`src/rtl/tron_round_ctrl_if.sv`:
```
// rtl/tron_round_ctrl_if.sv - round sequencer bus: game inputs in, round status out
interface tron_round_ctrl_if;
  logic       tick;
  logic       start;
  logic [1:0] gameover;
  logic       clr_done;
  logic       clr_req;
  logic       play_en;
  logic [3:0] p1_score;
  logic [3:0] p2_score;
  logic [3:0] countdown;
  logic [1:0] round_result;
  logic [1:0] winner;
  logic [2:0] state;

  modport master (
    output tick, start, gameover, clr_done,
    input  clr_req, play_en, p1_score, p2_score, countdown, round_result, winner, state
  );

  modport slave (
    input  tick, start, gameover, clr_done,
    output clr_req, play_en, p1_score, p2_score, countdown, round_result, winner, state
  );
endinterface

```
`src/rtl/tron_round_ctrl.sv`:
```
// rtl/tron_round_ctrl.sv - light-cycle round sequencer: clear, countdown, play, hold, match
// Optional round time limit enabled by defining ROUND_TIMEOUT_EN.
module tron_round_ctrl #(
  parameter int unsigned COUNT_START     = 3,
  parameter int unsigned TICKS_PER_STEP  = 50,
  parameter int unsigned HOLD_TICKS      = 100,
  parameter int unsigned WIN_SCORE       = 5
`ifdef ROUND_TIMEOUT_EN
  ,
  parameter int unsigned MAX_ROUND_TICKS = 3000
`endif
) (
  input logic              clk,
  input logic              reset,
  tron_round_ctrl_if.slave bus
);

  typedef enum logic [2:0] {
    S_IDLE  = 3'd0,
    S_CLEAR = 3'd1,
    S_COUNT = 3'd2,
    S_PLAY  = 3'd3,
    S_HOLD  = 3'd4,
    S_MATCH = 3'd5
  } state_t;

  localparam logic [3:0] L_CS   = 4'(COUNT_START);
  localparam logic [7:0] L_TPS  = 8'(TICKS_PER_STEP);
  localparam logic [7:0] L_HOLD = 8'(HOLD_TICKS);
  localparam logic [3:0] L_WIN  = 4'(WIN_SCORE);

  state_t     r_state, w_state_nxt;
  logic       r_start_q;
  logic [7:0] r_tick_cnt, w_tick_cnt_nxt;
  logic       r_clr_req, w_clr_req_nxt;
  logic       r_play_en, w_play_en_nxt;
  logic [3:0] r_p1, w_p1_nxt;
  logic [3:0] r_p2, w_p2_nxt;
  logic [3:0] r_countdown, w_countdown_nxt;
  logic [1:0] r_rr, w_rr_nxt;
  logic [1:0] r_winner, w_winner_nxt;
  logic       w_start_edge;
  logic [7:0] w_tick_inc;
`ifdef ROUND_TIMEOUT_EN
  localparam logic [15:0] L_MAX = 16'(MAX_ROUND_TICKS);
  logic [15:0] r_round_timer, w_round_timer_nxt;
`endif

  function automatic logic [3:0] sat_inc(input logic [3:0] v);
    return (v == 4'd15) ? v : v + 4'd1;
  endfunction

  assign w_start_edge = bus.start & ~r_start_q;
  assign w_tick_inc   = r_tick_cnt + 8'd1;

  always_ff @(posedge clk or negedge reset) begin
    if (!reset) begin
      r_state     <= S_IDLE;
      r_start_q   <= 1'b0;
      r_tick_cnt  <= '0;
      r_clr_req   <= 1'b0;
      r_play_en   <= 1'b0;
      r_p1        <= '0;
      r_p2        <= '0;
      r_countdown <= '0;
      r_rr        <= '0;
      r_winner    <= '0;
`ifdef ROUND_TIMEOUT_EN
      r_round_timer <= '0;
`endif
    end else begin
      r_state     <= w_state_nxt;
      r_start_q   <= bus.start;
      r_tick_cnt  <= w_tick_cnt_nxt;
      r_clr_req   <= w_clr_req_nxt;
      r_play_en   <= w_play_en_nxt;
      r_p1        <= w_p1_nxt;
      r_p2        <= w_p2_nxt;
      r_countdown <= w_countdown_nxt;
      r_rr        <= w_rr_nxt;
      r_winner    <= w_winner_nxt;
`ifdef ROUND_TIMEOUT_EN
      r_round_timer <= w_round_timer_nxt;
`endif
    end
  end

  always_comb begin
    w_state_nxt     = r_state;
    w_tick_cnt_nxt  = r_tick_cnt;
    w_clr_req_nxt   = r_clr_req;
    w_play_en_nxt   = r_play_en;
    w_p1_nxt        = r_p1;
    w_p2_nxt        = r_p2;
    w_countdown_nxt = r_countdown;
    w_rr_nxt        = r_rr;
    w_winner_nxt    = r_winner;
`ifdef ROUND_TIMEOUT_EN
    w_round_timer_nxt = r_round_timer;
`endif
    case (r_state)
      S_IDLE, S_MATCH: begin
        if (w_start_edge) begin
          w_p1_nxt      = '0;
          w_p2_nxt      = '0;
          w_winner_nxt  = '0;
          w_rr_nxt      = '0;
          w_clr_req_nxt = 1'b1;
          w_state_nxt   = S_CLEAR;
        end
      end
      S_CLEAR: begin
        if (bus.clr_done) begin
          w_clr_req_nxt   = 1'b0;
          w_countdown_nxt = L_CS;
          w_state_nxt     = S_COUNT;
        end
      end
      S_COUNT: begin
        if (bus.tick) begin
          if (w_tick_inc == L_TPS) begin
            w_tick_cnt_nxt  = '0;
            w_countdown_nxt = r_countdown - 4'd1;
            if (r_countdown == 4'd1) begin
              w_play_en_nxt = 1'b1;
              w_state_nxt   = S_PLAY;
            end
          end else begin
            w_tick_cnt_nxt = w_tick_inc;
          end
        end
      end
      S_PLAY: begin
        // A crash code always wins over the time limit in the same cycle.
        if (bus.gameover != 2'd0) begin
          w_play_en_nxt = 1'b0;
          w_state_nxt   = S_HOLD;
          case (bus.gameover)
            2'd1: begin
              w_p2_nxt = sat_inc(r_p2);
              w_rr_nxt = 2'd2;
            end
            2'd2: begin
              w_p1_nxt = sat_inc(r_p1);
              w_rr_nxt = 2'd1;
            end
            default: w_rr_nxt = 2'd3;
          endcase
        end
`ifdef ROUND_TIMEOUT_EN
        else if (bus.tick && (r_round_timer == L_MAX - 16'd1)) begin
          w_rr_nxt      = 2'd3;
          w_play_en_nxt = 1'b0;
          w_state_nxt   = S_HOLD;
        end else if (bus.tick) begin
          w_round_timer_nxt = r_round_timer + 16'd1;
        end
`endif
      end
      S_HOLD: begin
        if (bus.tick) begin
          if (w_tick_inc == L_HOLD) begin
            if (r_p1 >= L_WIN) begin
              w_winner_nxt = 2'd1;
              w_state_nxt  = S_MATCH;
            end else if (r_p2 >= L_WIN) begin
              w_winner_nxt = 2'd2;
              w_state_nxt  = S_MATCH;
            end else begin
              w_clr_req_nxt = 1'b1;
              w_state_nxt   = S_CLEAR;
            end
          end else begin
            w_tick_cnt_nxt = w_tick_inc;
          end
        end
      end
      default: w_state_nxt = S_IDLE;
    endcase
    // Every state starts its tick count from zero; a tick on the entry edge is dropped.
    if (w_state_nxt != r_state) w_tick_cnt_nxt = '0;
`ifdef ROUND_TIMEOUT_EN
    if ((w_state_nxt == S_PLAY) && (r_state != S_PLAY)) w_round_timer_nxt = '0;
`endif
  end

  assign bus.clr_req      = r_clr_req;
  assign bus.play_en      = r_play_en;
  assign bus.p1_score     = r_p1;
  assign bus.p2_score     = r_p2;
  assign bus.countdown    = r_countdown;
  assign bus.round_result = r_rr;
  assign bus.winner       = r_winner;
  assign bus.state        = r_state;

endmodule
```
`src/flat_wrapper.sv`:
```
// flat-port wrapper written by rule: the top's interface ports become plain ports
module tron_round_ctrl_flat 
#(
  parameter int unsigned COUNT_START     = 3,
  parameter int unsigned TICKS_PER_STEP  = 50,
  parameter int unsigned HOLD_TICKS      = 100,
  parameter int unsigned WIN_SCORE       = 5

)
  (clk, reset, bus_tick, bus_start, bus_gameover, bus_clr_done, bus_clr_req, bus_play_en, bus_p1_score, bus_p2_score, bus_countdown, bus_round_result, bus_winner, bus_state);
  tron_round_ctrl_if bus_i ();
  input logic clk;
  input logic reset;
  input wire logic [$bits(bus_i.tick)-1:0] bus_tick;
  input wire logic [$bits(bus_i.start)-1:0] bus_start;
  input wire logic [$bits(bus_i.gameover)-1:0] bus_gameover;
  input wire logic [$bits(bus_i.clr_done)-1:0] bus_clr_done;
  output wire logic [$bits(bus_i.clr_req)-1:0] bus_clr_req;
  output wire logic [$bits(bus_i.play_en)-1:0] bus_play_en;
  output wire logic [$bits(bus_i.p1_score)-1:0] bus_p1_score;
  output wire logic [$bits(bus_i.p2_score)-1:0] bus_p2_score;
  output wire logic [$bits(bus_i.countdown)-1:0] bus_countdown;
  output wire logic [$bits(bus_i.round_result)-1:0] bus_round_result;
  output wire logic [$bits(bus_i.winner)-1:0] bus_winner;
  output wire logic [$bits(bus_i.state)-1:0] bus_state;
  assign bus_i.tick = bus_tick;
  assign bus_i.start = bus_start;
  assign bus_i.gameover = bus_gameover;
  assign bus_i.clr_done = bus_clr_done;
  assign bus_clr_req = bus_i.clr_req;
  assign bus_play_en = bus_i.play_en;
  assign bus_p1_score = bus_i.p1_score;
  assign bus_p2_score = bus_i.p2_score;
  assign bus_countdown = bus_i.countdown;
  assign bus_round_result = bus_i.round_result;
  assign bus_winner = bus_i.winner;
  assign bus_state = bus_i.state;
  tron_round_ctrl #(.COUNT_START(COUNT_START), .TICKS_PER_STEP(TICKS_PER_STEP), .HOLD_TICKS(HOLD_TICKS), .WIN_SCORE(WIN_SCORE)) u_core (.clk(clk), .reset(reset), .bus(bus_i));
endmodule
```
`config.mk`:
```
export PLATFORM = asap7
export DESIGN_NAME = tron_round_ctrl_flat
export DESIGN_NICKNAME = d
export VERILOG_FILES = /design/src/rtl/tron_round_ctrl_if.sv /design/src/rtl/tron_round_ctrl.sv /design/src/flat_wrapper.sv
export SDC_FILE = /design/constraint.sdc
export NUM_CORES = 1
export LEC_CHECK = 0
export BUFFER_PORTS_ARGS = -buffer_cell BUFx2_ASAP7_75t_R
export CAP_MARGIN = 5
export CORE_MARGIN = 1
export CORE_UTILIZATION = 54
export CORNER = BC
export CTS_BUF_LIST = BUFx8_ASAP7_75t_R
export CTS_CLUSTER_SIZE = 8
export DETAILED_ROUTE_END_ITERATION = 7
export PLACE_DENSITY = 0.79
export SYNTH_ARGS = -nofsm -noshare
export SYNTH_HDL_FRONTEND = slang
export SYNTH_SLANG_ARGS = --single-unit
```
`constraint.sdc`:
```
# times in ps, capacitances in fF
create_clock -name clk -period 237 [get_ports clk]
set_clock_uncertainty 15 [all_clocks]
set_input_delay 11.85 -clock clk [delete_from_list [all_inputs] [get_ports clk]]
set_output_delay 11.85 -clock clk [all_outputs]
set_load 10 [all_outputs]
```
After elaboration in Yosys (flattened, before gate mapping)
Index checks and enable logic that the tools add are counted.
Storage, ports and cells
  ROM bits: 0
  latch bits: 0
  bits in writable memories: 0
  memories: 0
  word-level logic and storage cells: 117
  register bits: 30
Cells by class
  $add $sub $neg: 4
  bitwise gates (word level): 2
  multipliers: 0
  equality and inequality tests: 31
  multiplexer cells: 51
  div/mod/pow operators: 0
  $lt $le $gt $ge: 2
  reductions and logical operators: 17
  shift operators: 0
Operator list (number)
  two-way mux 4 bit: 10
  two-way mux 8 bit: 5
  two-way mux 3 bit: 10
  one-hot mux 4 bit (2 select lines): 3
  AND reduction 5 bit: 4
  one-hot mux 8 bit (2 select lines): 1
  one-hot mux 3 bit (5 select lines): 1
  != test 2 x 1 -> 1 bit, second input constant: 7
  != test 2 bit, second input constant: 7
  two-way mux 2 bit: 6
  one-hot mux 2 bit (2 select lines): 3
  two-way mux 1 bit: 10
  nonzero test 2 bit: 5
  adder 4 x 1 -> 4 bit, second input constant: 2
  adder 8 x 1 -> 8 bit, second input constant: 1
  equality test 4 bit, second input constant: 2
  equality test 8 x 6 -> 1 bit, second input constant: 1
  equality test 8 x 7 -> 1 bit, second input constant: 1
  greater-or-equal comparator 4 x 3 -> 1 bit, second input constant: 2
  AND reduction 4 bit: 2
  AND reduction 7 bit: 1
  equality test 3 x 2 -> 1 bit, second input constant: 2
  equality test 3 bit, second input constant: 2
  != test 3 x 2 -> 1 bit, second input constant: 2
  16 further kinds: 17

Logic depth before layout (Yosys ltp)
Gate-level depths: netlist of the first run.
  word-level depth: 9
  mapped depth: 9
  gate-level depth less buffers: 6

Worst setup path before layout of the first run
No wires, ideal clock.
  path type: register to register
  from: register u_core.r_countdown[0] (netlist: u_core.bus.countdown[0])
  to: register u_core.r_tick_cnt[2]
  stages on the path, launching flop included: 8
  path buffers: 1
  library setup time: 5.9 ps
  arrival time: 216.8 ps
  required time: 216.1 ps
  path slack: -0.7 ps
  cells stage by stage: DFFASRHQNx1 -> INVx1 -> AND4x1 -> AND4x1 -> NOR3x1 -> OA211x2 -> BUFx6f -> OA211x2
Between the ends
  word-level cells in the longest chain between the ends: 8
  elaborated cells between the ends (all ways): 12
  those cells by class: 5 x eq/ne; 5 x mux; 2 x reduce/logical
RTL lines
  start: declaration: line tron_round_ctrl.sv:39  | logic [3:0] r_countdown, w_countdown_nxt;
  start signal: assignment: line tron_round_ctrl.sv:79  | r_countdown <= w_countdown_nxt;
  equality test 4 x 1 -> 1 bit (*): line tron_round_ctrl.sv:124  | if (r_countdown == 4'd1) begin
  two-way mux 3 bit (*): line tron_round_ctrl.sv:124
  two-way mux 3 bit (*): line tron_round_ctrl.sv:121  | if (w_tick_inc == L_TPS) begin
  two-way mux 3 bit (*): line tron_round_ctrl.sv:120  | if (bus.tick) begin
  one-hot mux 3 bit (5 select lines) (*): line tron_round_ctrl.sv:101  | case (r_state)
  != test 3 bit (*): line tron_round_ctrl.sv:181  | if (w_state_nxt != r_state) w_tick_cnt_nxt = '0;
  != test 3 bit (no source line), or another cell as far along
  AND reduction 4 bit (no source line)
  end signal: assignment: line tron_round_ctrl.sv:74  | r_tick_cnt <= w_tick_cnt_nxt;
  end: declaration: line tron_round_ctrl.sv:34  | logic [7:0] r_tick_cnt, w_tick_cnt_nxt;
Every way passes the cells marked *; elsewhere a longest branch is shown, timed or not.
A chain may end at the register's enable or synchronous reset.

Worst setup path after layout of the first run
  from: register u_core.r_state[2] (netlist: u_core.bus.state[2])
  to: register u_core.r_countdown[3] (netlist: u_core.bus.countdown[3])
Between the ends
  word-level cells in the longest chain between the ends: 3
  elaborated cells between the ends (all ways): 8
  those cells by class: 5 x eq/ne; 1 x mux; 2 x reduce/logical
RTL lines
  start: declaration: line tron_round_ctrl.sv:32  | state_t r_state, w_state_nxt;
  start signal: assignment: line tron_round_ctrl.sv:72  | r_state <= w_state_nxt;
  equality test 3 x 1 -> 1 bit / equality test 3 x 2 -> 1 bit (equally long branches): line tron_round_ctrl.sv:101
  != test 2 bit (no source line), or another cell as far along
  AND reduction 4 bit (no source line)
Parallel ways exist; a longest one is shown, timed or not.

==> results.json, run 1 <==
{
  "io_pins": 28,
  "vias": 2270,
  "grt_pass1_wl_microns": 943,
  "wl_per_cell_microns": 1.562,
  "cts_max_level": 2,
  "seqPwrFrac": 0.360,
  "max_freq_ghz": 4.383,
  "gp_congestion": 0.5812,
  "hpwl_microns": 431.7,
  "clockPowerShare": 0.308,
  "cts_sinks": 30,
  "timing.rr.end": "u_core.bus.countdown[3]",
  "drt_pre_antenna_iters": 4,
  "ys_seq_area_frac": 0.4012,
  "core-area_sq_um": 50.42,
  "placed_cells": 333,
  "cts_buffers": 5,
  "worst_slew_pin_slew_ps": 95.64,
  "grt_max_degree": 31,
  "peakVddDrop_uv": 4205,
  "rows": 26,
  "track_usage": 0.08535,
  "critPathKind": "register to register",
  "ys.flop_type": "DFFASRHQNx1",
  "end_kind": "register",
  "drv_cap": 0,
  "die_w_microns": 9.244,
  "area.growth.synth_to_final_pct": 28.39,
  "power_density_nw_per_um2": 16640,
  "routed_wl_microns": 556,
  "finalCritPeriodShare": 0.9628,
  "overflow": 0,
  "cp-start-kind": "register",
  "arrival_ps": 235,
  "path_clk_slew_ps": 11,
  "die_height_microns": 9.244,
  "finalCriticalPeriod_ps": 228.2,
  "finalHoldViolCount": 0,
  "ys_ff_latch": 30,
  "vias_per_cell": 6.376,
  "clk_latency_ps": 36,
  "synth-warning-count": 1,
  "finalSetupViolations": 0,
  "ys_top_cells_by_area": "DFFASRHQNx1, AO21x1, AND3x1",
  "cp_slowest_cell": "DFFASRHQNx1",
  "synthDistinctLibCells": 32,
  "synth.largest_area_cell": "DFFASRHQNx1",
  "cpPeakStageDelay_ps": 42,
  "async_reset_ff_frac": 1.000,
  "fin_tns_setup_ps": 0,
  "reg2reg_from": "u_core.bus.state[2]",
  "clockRootBuffer": "BUFx8",
  "synthTopCellsByCount": "DFFASRHQNx1, INVx1, AO21x1",
  "hold_class": "input port to register",
  "fin_cells": 356,
  "regToRegSetupSlack_ps": 9,
  "synth.most_common_cell": "DFFASRHQNx1",
  "drive_above_1_share": 0.3816,
  "fin_nets": 310,
  "grt_setup_unrepaired": "no",
  "yosysTopAreaCellShare": 0.4012,
  "p_sw_mw": 0.1952,
  "crit_top_cell": "AND2x2",
  "worstRegToRegCells": 7,
  "p_sw_frac": 0.3223,
  "slew_violations": 0,
  "numPortBuffers": 27,
  "ant_nets": 0,
  "critPathMaxFanout": 9,
  "critPathRequiredTime_ps": 244,
  "status": "finished, final reports clean",
  "drt_iter0_markers": 61,
  "cp_cell_sequence": "BUFx6f -> AND2x2 -> AND2x2 -> AND5x1 -> AND3x1 -> XNOR2x2 -> NOR2x1",
  "cts_tree": "done",
  "first_global_vias": 2097,
  "comb_power_share": 0.332,
  "n_antenna_cell": 0,
  "synth_cells": 212,
  "synth.avg_cell_area_sq_um": 0.1337,
  "clockBufferDepth": 2,
  "p_int_mw": 0.4103,
  "drc": 0,
  "power.leakage_nw": 23.12,
  "startpoint": "u_core.bus.state[2]",
  "die_area_sq_um": 85.45,
  "initial_core_util": 0.5622,
  "endpoint": "u_core.bus.countdown[3]",
  "maxSlewHeadroom": 0.7011,
  "postCtsSetupRepairBufs": 0,
  "synth_area_sq_um": 28.34
}
[worst max-delay path: cells and delay by family (launching register included)]
kind | cells | cell delay [ps]
flops | 1 | 42
buf+inv | 1 | 17
simple gates | 5 | 111
xor+xnor | 1 | 27
[state kept, by name, indices dropped and copies added, names as in the netlist]
register                 cells
u_core.r_tick_cnt            8
u_core.bus.countdown         4
u_core.bus.p1_score          4
u_core.bus.p2_score          4
u_core.bus.state             3
u_core.bus.round_result      2
u_core.bus.winner            2
u_core.bus.clr_req           1
u_core.bus.play_en           1
u_core.r_start_q             1
[placed cells by master (no fill, tap or decap), types with 4 or more instances in the layout]
| cell | instances |
|---|---|
| BUFx8 | 6 |
| BUFx3 | 21 |
| AO21x1 | 21 |
| AND4x1 | 10 |
| OR2x2 | 7 |
| INVx1 | 28 |
| TIEHIx1 | 30 |
| AOI21x1 | 10 |
| DFFASRHQNx1 | 30 |
| OA211x2 | 4 |
| NOR2x1 | 10 |
| AND3x1 | 14 |
| AND2x2 | 12 |
| BUFx2 | 42 |
| OR3x1 | 8 |
| INVx2 | 4 |
| XNOR2x2 | 4 |
| OA21x2 | 10 |
| OAI21x1 | 7 |
[worst min-delay path by stage]
stage                      start                  to  slack (ps)  depth (start not counted)
finish              bus_clr_done  u_core.bus.clr_req           3                          3
global route        bus_clr_done  u_core.bus.clr_req           4                          3
CTS                 bus_clr_done  u_core.bus.clr_req           3                          3
detailed placement     bus_start    u_core.r_start_q           1                          1
global placement       bus_start    u_core.r_start_q         0.6                          1
floorplan                  reset  u_core.bus.clr_req         -20                          0
[cells by family after synthesis]
| group | count (synthesis) | share of synthesized area |
|---|---|---|
| other | 1 | 0.001543 |
| buffers and inverters | 41 | 0.09156 |
| AND/OR/NAND/NOR | 75 | 0.2505 |
| AO/OA/AOI/OAI | 61 | 0.2325 |
| flip-flops | 30 | 0.4012 |
| XOR/XNOR | 4 | 0.02263 |
[power by group through the flow]
stage / Clock, mW / Sequential (mW) / Combinational [mW]
after floorplan: 0 / 0.230 / 0.131
after global placement: 0 / 0.220 / 0.194
after detailed placement: 0 / 0.221 / 0.195
after CTS: 0.187 / 0.218 / 0.201
after global routing: 0.192 / 0.220 / 0.210
final: 0.186 / 0.218 / 0.201
[per-stage QoR]
| step | worst slack, ps | power, mW | hold slack (ps) | cell area [sq um] | utilization |
|---|---|---|---|---|---|
| after floorplan | 2.551 | 0.3613 | -20.05 | 29.63 | - |
| after global placement | 12.55 | 0.4140 | 0.5680 | 34.13 | 0.6770 |
| after detailed placement | 9.678 | 0.4157 | 0.9689 | 34.13 | 0.6770 |
| after CTS | 8.005 | 0.6050 | 2.536 | 36.38 | 0.7215 |
| after global routing | 4.468 | 0.6220 | 3.986 | 36.39 | 0.7218 |
| final | 8.824 | 0.6055 | 2.881 | 36.39 | 0.7218 |
[layout make-up]
type / instances / area, sq um
sequential: 30 / 11.37
multi-input combinational: 140 / 14.35
clock buffer: 6 / 1.050
tie: 30 / 1.312
clock inverter: 2 / 0.1021
tap: 52 / 1.516
timing repair buffer: 65 / 5.190
inverter: 31 / 1.502
fill: 282 / 14.03
[repair_timing]
| item | in CTS | in global routing |
|---|---|---|
| setup endpoints to repair | 0 | 1 |
| gates resized for setup | 0 | 1 |
| hold buffers | 15 | 0 |
| hold endpoints to repair | 39 | 0 |
[per-layer routing]
layer	wire (microns)	part of all wire	track usage
M2	204	0.37	0.1957
M3	287	0.52	0.1692
M4	52	0.094	0.03022
M5	11	0.020	0.02120
M6	0	0	0
M7	0	0	0
(Power assumes the default switching activity.)
==> inputs of run 2 (changes only) <==
- ABC_AREA: default -> 1
- CORE_UTILIZATION: 54 -> 55
==> run 2 against run 1 <==
  * The run now ends with negative hold slack, negative setup slack unresolved
  * Via count is 11% higher
  * Critical path depth is 6 higher
  * Sequential cell count unchanged
  * Wire length rose by 7.6%
  * Total power up 110%
  * Sequential power increased by 23%
  * Utilization increased by 3.5 points
  * Synthesized cell count increased by 20%
  * Critical path type unchanged
  * Critical endpoint is now u_core.r_tick_cnt[7]
  * Largest cell class unchanged
==> results.json, run 2 <==
{
  "async_reset_ff_frac": 1.000,
  "drt_iter0_markers": 24,
  "clockRootBuffer": "BUFx8",
  "first_global_vias": 2271,
  "path_clk_slew_ps": 11,
  "finalCritPeriodShare": 1.050,
  "fin_nets": 381,
  "grt_pass1_wl_microns": 1006,
  "p_int_mw": 0.6643,
  "status": "complete, but fails checks",
  "vias_per_cell": 5.847,
  "critPathRequiredTime_ps": 244,
  "drive_above_1_share": 0.4400,
  "grt_setup_unrepaired": "yes",
  "ys_ff_latch": 30,
  "arrival_ps": 256,
  "synth.largest_area_cell": "DFFASRHQNx1",
  "fin_area_sq_um": 43.54,
  "hpwl_microns": 467.9,
  "synth.avg_cell_area_sq_um": 0.1260,
  "yosysTopAreaCellShare": 0.3539,
  "placedInstanceArea_sq_um": 40.88,
  "final_common_cell": "BUFx3",
  "hold_class": "input port to async pin",
  "initial_core_util": 0.5583,
  "synthDistinctLibCells": 29,
  "violations": "negative hold slack, negative setup slack",
  "cp-start-kind": "register",
  "drv_cap": 0,
  "overflow": 0,
  "power_density_nw_per_um2": 29800,
  "top_register": "u_core.r_tick_cnt",
  "cts_max_level": 2,
  "ys_top_cells_by_area": "DFFASRHQNx1, NAND2x1, NOR2x1",
  "rows": 28,
  "end_kind": "register",
  "grt_max_degree": 31,
  "comb_power_share": 0.659,
  "synth-warning-count": 1,
  "drc": 0,
  "critPathKind": "register to register",
  "maxSlewHeadroom": 0.6792,
  "die_height_microns": 9.643,
  "max_freq_ghz": 4.017,
  "dp_slack_ps": -17.25,
  "wl_per_cell_microns": 1.387,
  "clk_latency_ps": 36,
  "mostFrequentLayoutCells": "BUFx3, INVx1, BUFx2, DFFASRHQNx1, TIEHIx1",
  "power.leakage_nw": 26.77,
  "p_sw_frac": 0.4879,
  "slew_violations": 0,
  "die_w_microns": 9.643,
  "ys_seq_area_frac": 0.3539,
  "vias": 2520,
  "clockBufferDepth": 2,
  "critPathMaxFanout": 8,
  "area.growth.synth_to_final_pct": 35.48,
  "synthTopCellsByCount": "INVx1, DFFASRHQNx1, NAND2x1, NOR2x1, AO21x1",
  "worst_slew_pin_slew_ps": 102.6,
  "die_area_sq_um": 92.99,
  "largest_reg_flops": 8,
  "placed_cells": 405,
  "finalCriticalPeriod_ps": 248.9,
  "ys.flop_type": "DFFASRHQNx1",
  "ant_nets": 0,
  "numPortBuffers": 27,
  "clockPowerShare": 0.134,
  "n_antenna_cell": 0,
  "synth_area_sq_um": 32.13,
  "p_sw_mw": 0.6329,
  "cts_sinks": 30,
  "drt_pre_antenna_iters": 3,
  "fin_ws_ps": -11.94,
  "routed_wl_microns": 598,
  "io_pins": 28,
  "fin_cells": 431,
  "synth_cells": 255,
  "track_usage": 0.08630,
  "synth.most_common_cell": "INVx1",
  "finalSetupViolations": 11,
  "gp_congestion": 0.5577,
  "peakVddDrop_uv": 6424,
  "finalHoldViolCount": 11,
  "core-area_sq_um": 57.56,
  "holdWs_ps": -3.328,
  "cts_buffers": 5,
  "cts_tree": "done",
  "seqPwrFrac": 0.207
}
[run 2: cell types whose count changed in the layout (fill, tap and decap cells not counted), sizes merged, moves of 5 or more]
cell | previous run | this run
XOR2 | 0 | 7
NOR2 | 11 | 32
AND4 | 10 | 1
AND2 | 12 | 17
OR5 | 2 | 7
OR3 | 9 | 2
BUF | 71 | 91
OR2 | 7 | 0
OAI21 | 7 | 13
INV | 33 | 53
NAND2 | 2 | 30
[run 2: through the flow]
stage	hold slack, ps	setup TNS, ps	total power, mW	utilization
2_1_floorplan	-20.05	-265.2	0.8978	-
3_5_place_dp	-0.9591	-122.3	1.107	0.7102
3_3_place_gp	-1.079	-78.15	1.102	0.7102
6_report	-3.328	-92.80	1.297	0.7563
4_1_cts	0.2754	-87.47	1.303	0.7553
5_1_grt	1.134	-183.6	1.337	0.7563
[run 2: metal layers]
| metal | vias up | global-route usage | wire [microns] |
|---|---|---|---|
| M2 | 1351 | 0.1985 | 223 |
| M5 | 0 | 0.02554 | 24 |
| M1 | 1020 | - | - |
| M4 | 25 | 0.02449 | 54 |
| M6 | 0 | 0 | 0 |
| M3 | 124 | 0.1721 | 296 |
| M7 | - | 0 | 0 |
[run 2: final timing paths]
kind / from / end / slack, ps / depth (start not counted)
max: u_core.r_tick_cnt[1] / u_core.r_tick_cnt[7] / -12 / 13
min: reset / u_core.bus.p1_score[1] / -3 / 3
max reg2reg: u_core.r_tick_cnt[1] / u_core.r_tick_cnt[7] / -12 / 13
min reg2reg: u_core.bus.clr_req / u_core.bus.clr_req / 25 / 1
max in group asynchronous: reset / u_core.r_start_q / 184 / 3
min in group clk: bus_gameover[1] / u_core.bus.state[1] / 4 / 4
[run 2: worst max-delay path, stage by stage, from the launching register on]
cell and delay [ps]:
DFFASRHQNx1 49, NOR2x2 19, AND2x2 21, AOI21x1 12
NOR2x2 12, NOR2x2 13, BUFx3 16, NAND2x2 7
OAI21x1 14, INVx2 8, AOI21x1 10, OAI21x1 9
BUFx6f 17, NOR2x1 9
[run 2: area by class of cell]
class                      count  area (sq um)
clock buffer                   5        0.8748
clock inverter                 3        0.1895
fill                         287         14.03
inverter                      50         2.362
multi-input combinational    171         18.72
sequential                    30         11.37
tap                           56         1.633
tie                           30         1.312
timing repair buffer          86         7.071
[run 2: repair_timing]
action	in CTS	in global routing
setup buffers	5	1
endpoints found under the setup margin	14	16
resized for setup	3	1
endpoints found under the hold margin	36	0
cloned	1	0
hold buffers	12	0
pin swaps	15	9
[run 2: cells by family after synthesis]
family / Yosys count / share of synthesized area
buffers and inverters: 54 / 0.08348
XOR/XNOR: 8 / 0.03993
AND/OR/NAND/NOR: 109 / 0.3512
flip-flops: 30 / 0.3539
other: 1 / 0.001361
AO/OA/AOI/OAI: 53 / 0.1701
[run 2: power by group through the flow]
stage / clock network [mW] / registers (mW) / logic (mW)
detailed placement: 0 / 0.272 / 0.835
global placement: 0 / 0.270 / 0.832
CTS: 0.175 / 0.268 / 0.859
finish: 0.174 / 0.268 / 0.855
global route: 0.180 / 0.271 / 0.886
floorplan: 0 / 0.262 / 0.636
==> inputs of run 3 (changes only) <==
- CORE_UTILIZATION: 55 -> 53
- CTS_BUF_LIST: BUFx8_ASAP7_75t_R -> default
- PLACE_DENSITY: 0.79 -> 0.77
==> run 3 against run 2 <==
  * The run ends with negative setup slack unresolved
  * Global-route usage decreased by 0.55 points
  * Clock-buffer cell count rose by 3
  * Non-clock buffer count increased by 10
  * First-iteration DRC count is 21% higher
  * Largest cell class unchanged
  * Highest routed layer unchanged
==> results.json, run 3 (synthesized netlist as in run 2, its figures left out) <==
{
  "die_w_microns": 9.786,
  "path_clk_slew_ps": 22,
  "cts_buffers": 5,
  "timing.rr.end": "u_core.r_tick_cnt[4]",
  "drive_above_1_share": 0.4571,
  "arrival_ps": 264,
  "worst_slew_pin_slew_ps": 97.85,
  "n_antenna_cell": 0,
  "ant_nets": 0,
  "rows": 28,
  "max_freq_ghz": 3.922,
  "finalSetupViolations": 15,
  "clk_latency_ps": 37,
  "whs_path_depth": 5,
  "m3_length_microns": 316,
  "numPortBuffers": 27,
  "wl_per_cell_microns": 1.397,
  "holdCritStartpoint": "bus_clr_done",
  "cp-start-kind": "register",
  "grt_setup_unrepaired": "yes",
  "largest_reg_flops": 8,
  "grt_max_degree": 31,
  "drv_cap": 0,
  "area.growth.synth_to_final_pct": 38.79,
  "critPathRequiredTime_ps": 246,
  "first_global_vias": 2381,
  "overflow": 0,
  "critPathKind": "register to register",
  "final_common_cell": "BUFx2",
  "end_kind": "register",
  "vias": 2573,
  "initial_core_util": 0.5504,
  "critPathMaxFanout": 8,
  "clockRootBuffer": "BUFx2",
  "finalHoldViolCount": 0,
  "gp_congestion": 0.5681,
  "cts_max_level": 2,
  "routed-wl-m4_microns": 61,
  "cts_tree": "done",
  "finalCriticalPeriod_ps": 255.0,
  "io_pins": 28,
  "cts_sinks": 30,
  "holdWs_ps": 2.786,
  "slew_violations": 0,
  "power_density_nw_per_um2": 29620,
  "hpwl_microns": 477,
  "peakVddDrop_uv": 6600,
  "drt_pre_antenna_iters": 4,
  "drc": 0,
  "power.leakage_nw": 27.81,
  "hold_class": "input port to register",
  "worstRegToRegCells": 12,
  "hold_path_end": "u_core.bus.clr_req",
  "finalPower_mw": 1.321,
  "routed_wl_microns": 616,
  "reg2reg_from": "u_core.r_tick_cnt[0]",
  "finalCritPeriodShare": 1.076,
  "drt_iter0_markers": 29,
  "utilization": 0.7640,
  "fin_ws_ps": -17.95,
  "violations": "negative setup slack",
  "top_register": "u_core.r_tick_cnt",
  "die_height_microns": 9.786,
  "dp_slack_ps": -16.66,
  "clockBufferDepth": 2,
  "status": "complete, but fails checks",
  "die_area_sq_um": 95.77,
  "fin_nets": 391,
  "grt_pass1_wl_microns": 1018,
  "drt-m2-wl_microns": 225,
  "num-fill-cells": 294,
  "mostFrequentLayoutCells": "BUFx2, BUFx3, INVx1, DFFASRHQNx1, TIEHIx1",
  "track_usage": 0.08081,
  "core-area_sq_um": 58.38,
  "maxSlewHeadroom": 0.6942,
  "regToRegSetupSlack_ps": -18,
  "vias_per_cell": 5.834
}
run 3: changes by cell type in the layout (fill, tap and decap cells not counted), sizes merged:
cell and change:
BUF +13, INV -3
run 3: per-layer routing:
metal  up-vias  share of wire  global-route usage
M1        1040              -                   -
M3         135           0.51              0.1693
M7           -              0                   0
M6           0              0                   0
M2        1380           0.37              0.1781
M4          18          0.099             0.02556
M5           0          0.018             0.01878
run 3: through the flow:
stage / instance area (sq um) / setup TNS, ps / std cells
2_1_floorplan: 33.88 / -265.2 / 284
3_3_place_gp: 41.38 / -132.6 / 408
3_5_place_dp: 41.38 / -163.3 / 408
4_1_cts: 43.65 / -168.2 / 434
5_1_grt: 44.60 / -288.0 / 441
6_report: 44.60 / -174.5 / 441
run 3: layout make-up:
cell class                 count  area [sq um]  area share
timing repair buffer          96         8.194      0.1837
tie                           30         1.312     0.02942
clock buffer                   8        0.8456     0.01896
sequential                    30         11.37      0.2550
tap                           56         1.633     0.03661
multi-input combinational    171         18.84      0.4224
inverter                      50         2.406     0.05394
run 3: timing repair:
| item | CTS | global route |
|---|---|---|
| setup buffers | 2 | 7 |
| gates cloned | 1 | 0 |
| gates resized for setup | 2 | 6 |
| endpoints found under the hold margin | 39 | 0 |
| pin swaps | 19 | 7 |
| endpoints found under the setup margin | 17 | 22 |
| hold buffers | 15 | 0 |
run 3: where the power goes:
| part | internal (mW) | leakage [nW] | switching, mW |
|---|---|---|---|
| logic | 0.381 | 24.0 | 0.533 |
| clock network | 0.0809 | 0.641 | 0.0680 |
| registers | 0.215 | 3.19 | 0.0437 |
run 3: worst max path at each step:
stage	start	to	slack, ps	cells past startpoint
final	u_core.r_tick_cnt[0]	u_core.r_tick_cnt[4]	-18	12
after global routing	u_core.r_tick_cnt[0]	u_core.r_tick_cnt[7]	-25	12
after detailed placement	u_core.r_tick_cnt[4]	u_core.r_tick_cnt[2]	-17	12
after global placement	u_core.r_tick_cnt[4]	u_core.r_tick_cnt[2]	-13	12
after CTS	u_core.r_tick_cnt[0]	u_core.r_tick_cnt[4]	-17	12
after floorplan	u_core.r_tick_cnt[0]	u_core.r_tick_cnt[5]	-29	11
run 3: worst max-delay path, cell delays in order, from the launching register on:
cell         delay [ps]
DFFASRHQNx1          51
NOR2x2               19
BUFx6f               17
NAND3x2               9
XOR2x2               31
NOR2x2               12
BUFx3                17
NAND2x2               8
OAI21x1              12
NOR3x1               13
OAI21x1              10
BUFx6f               18
NOR2x1                8
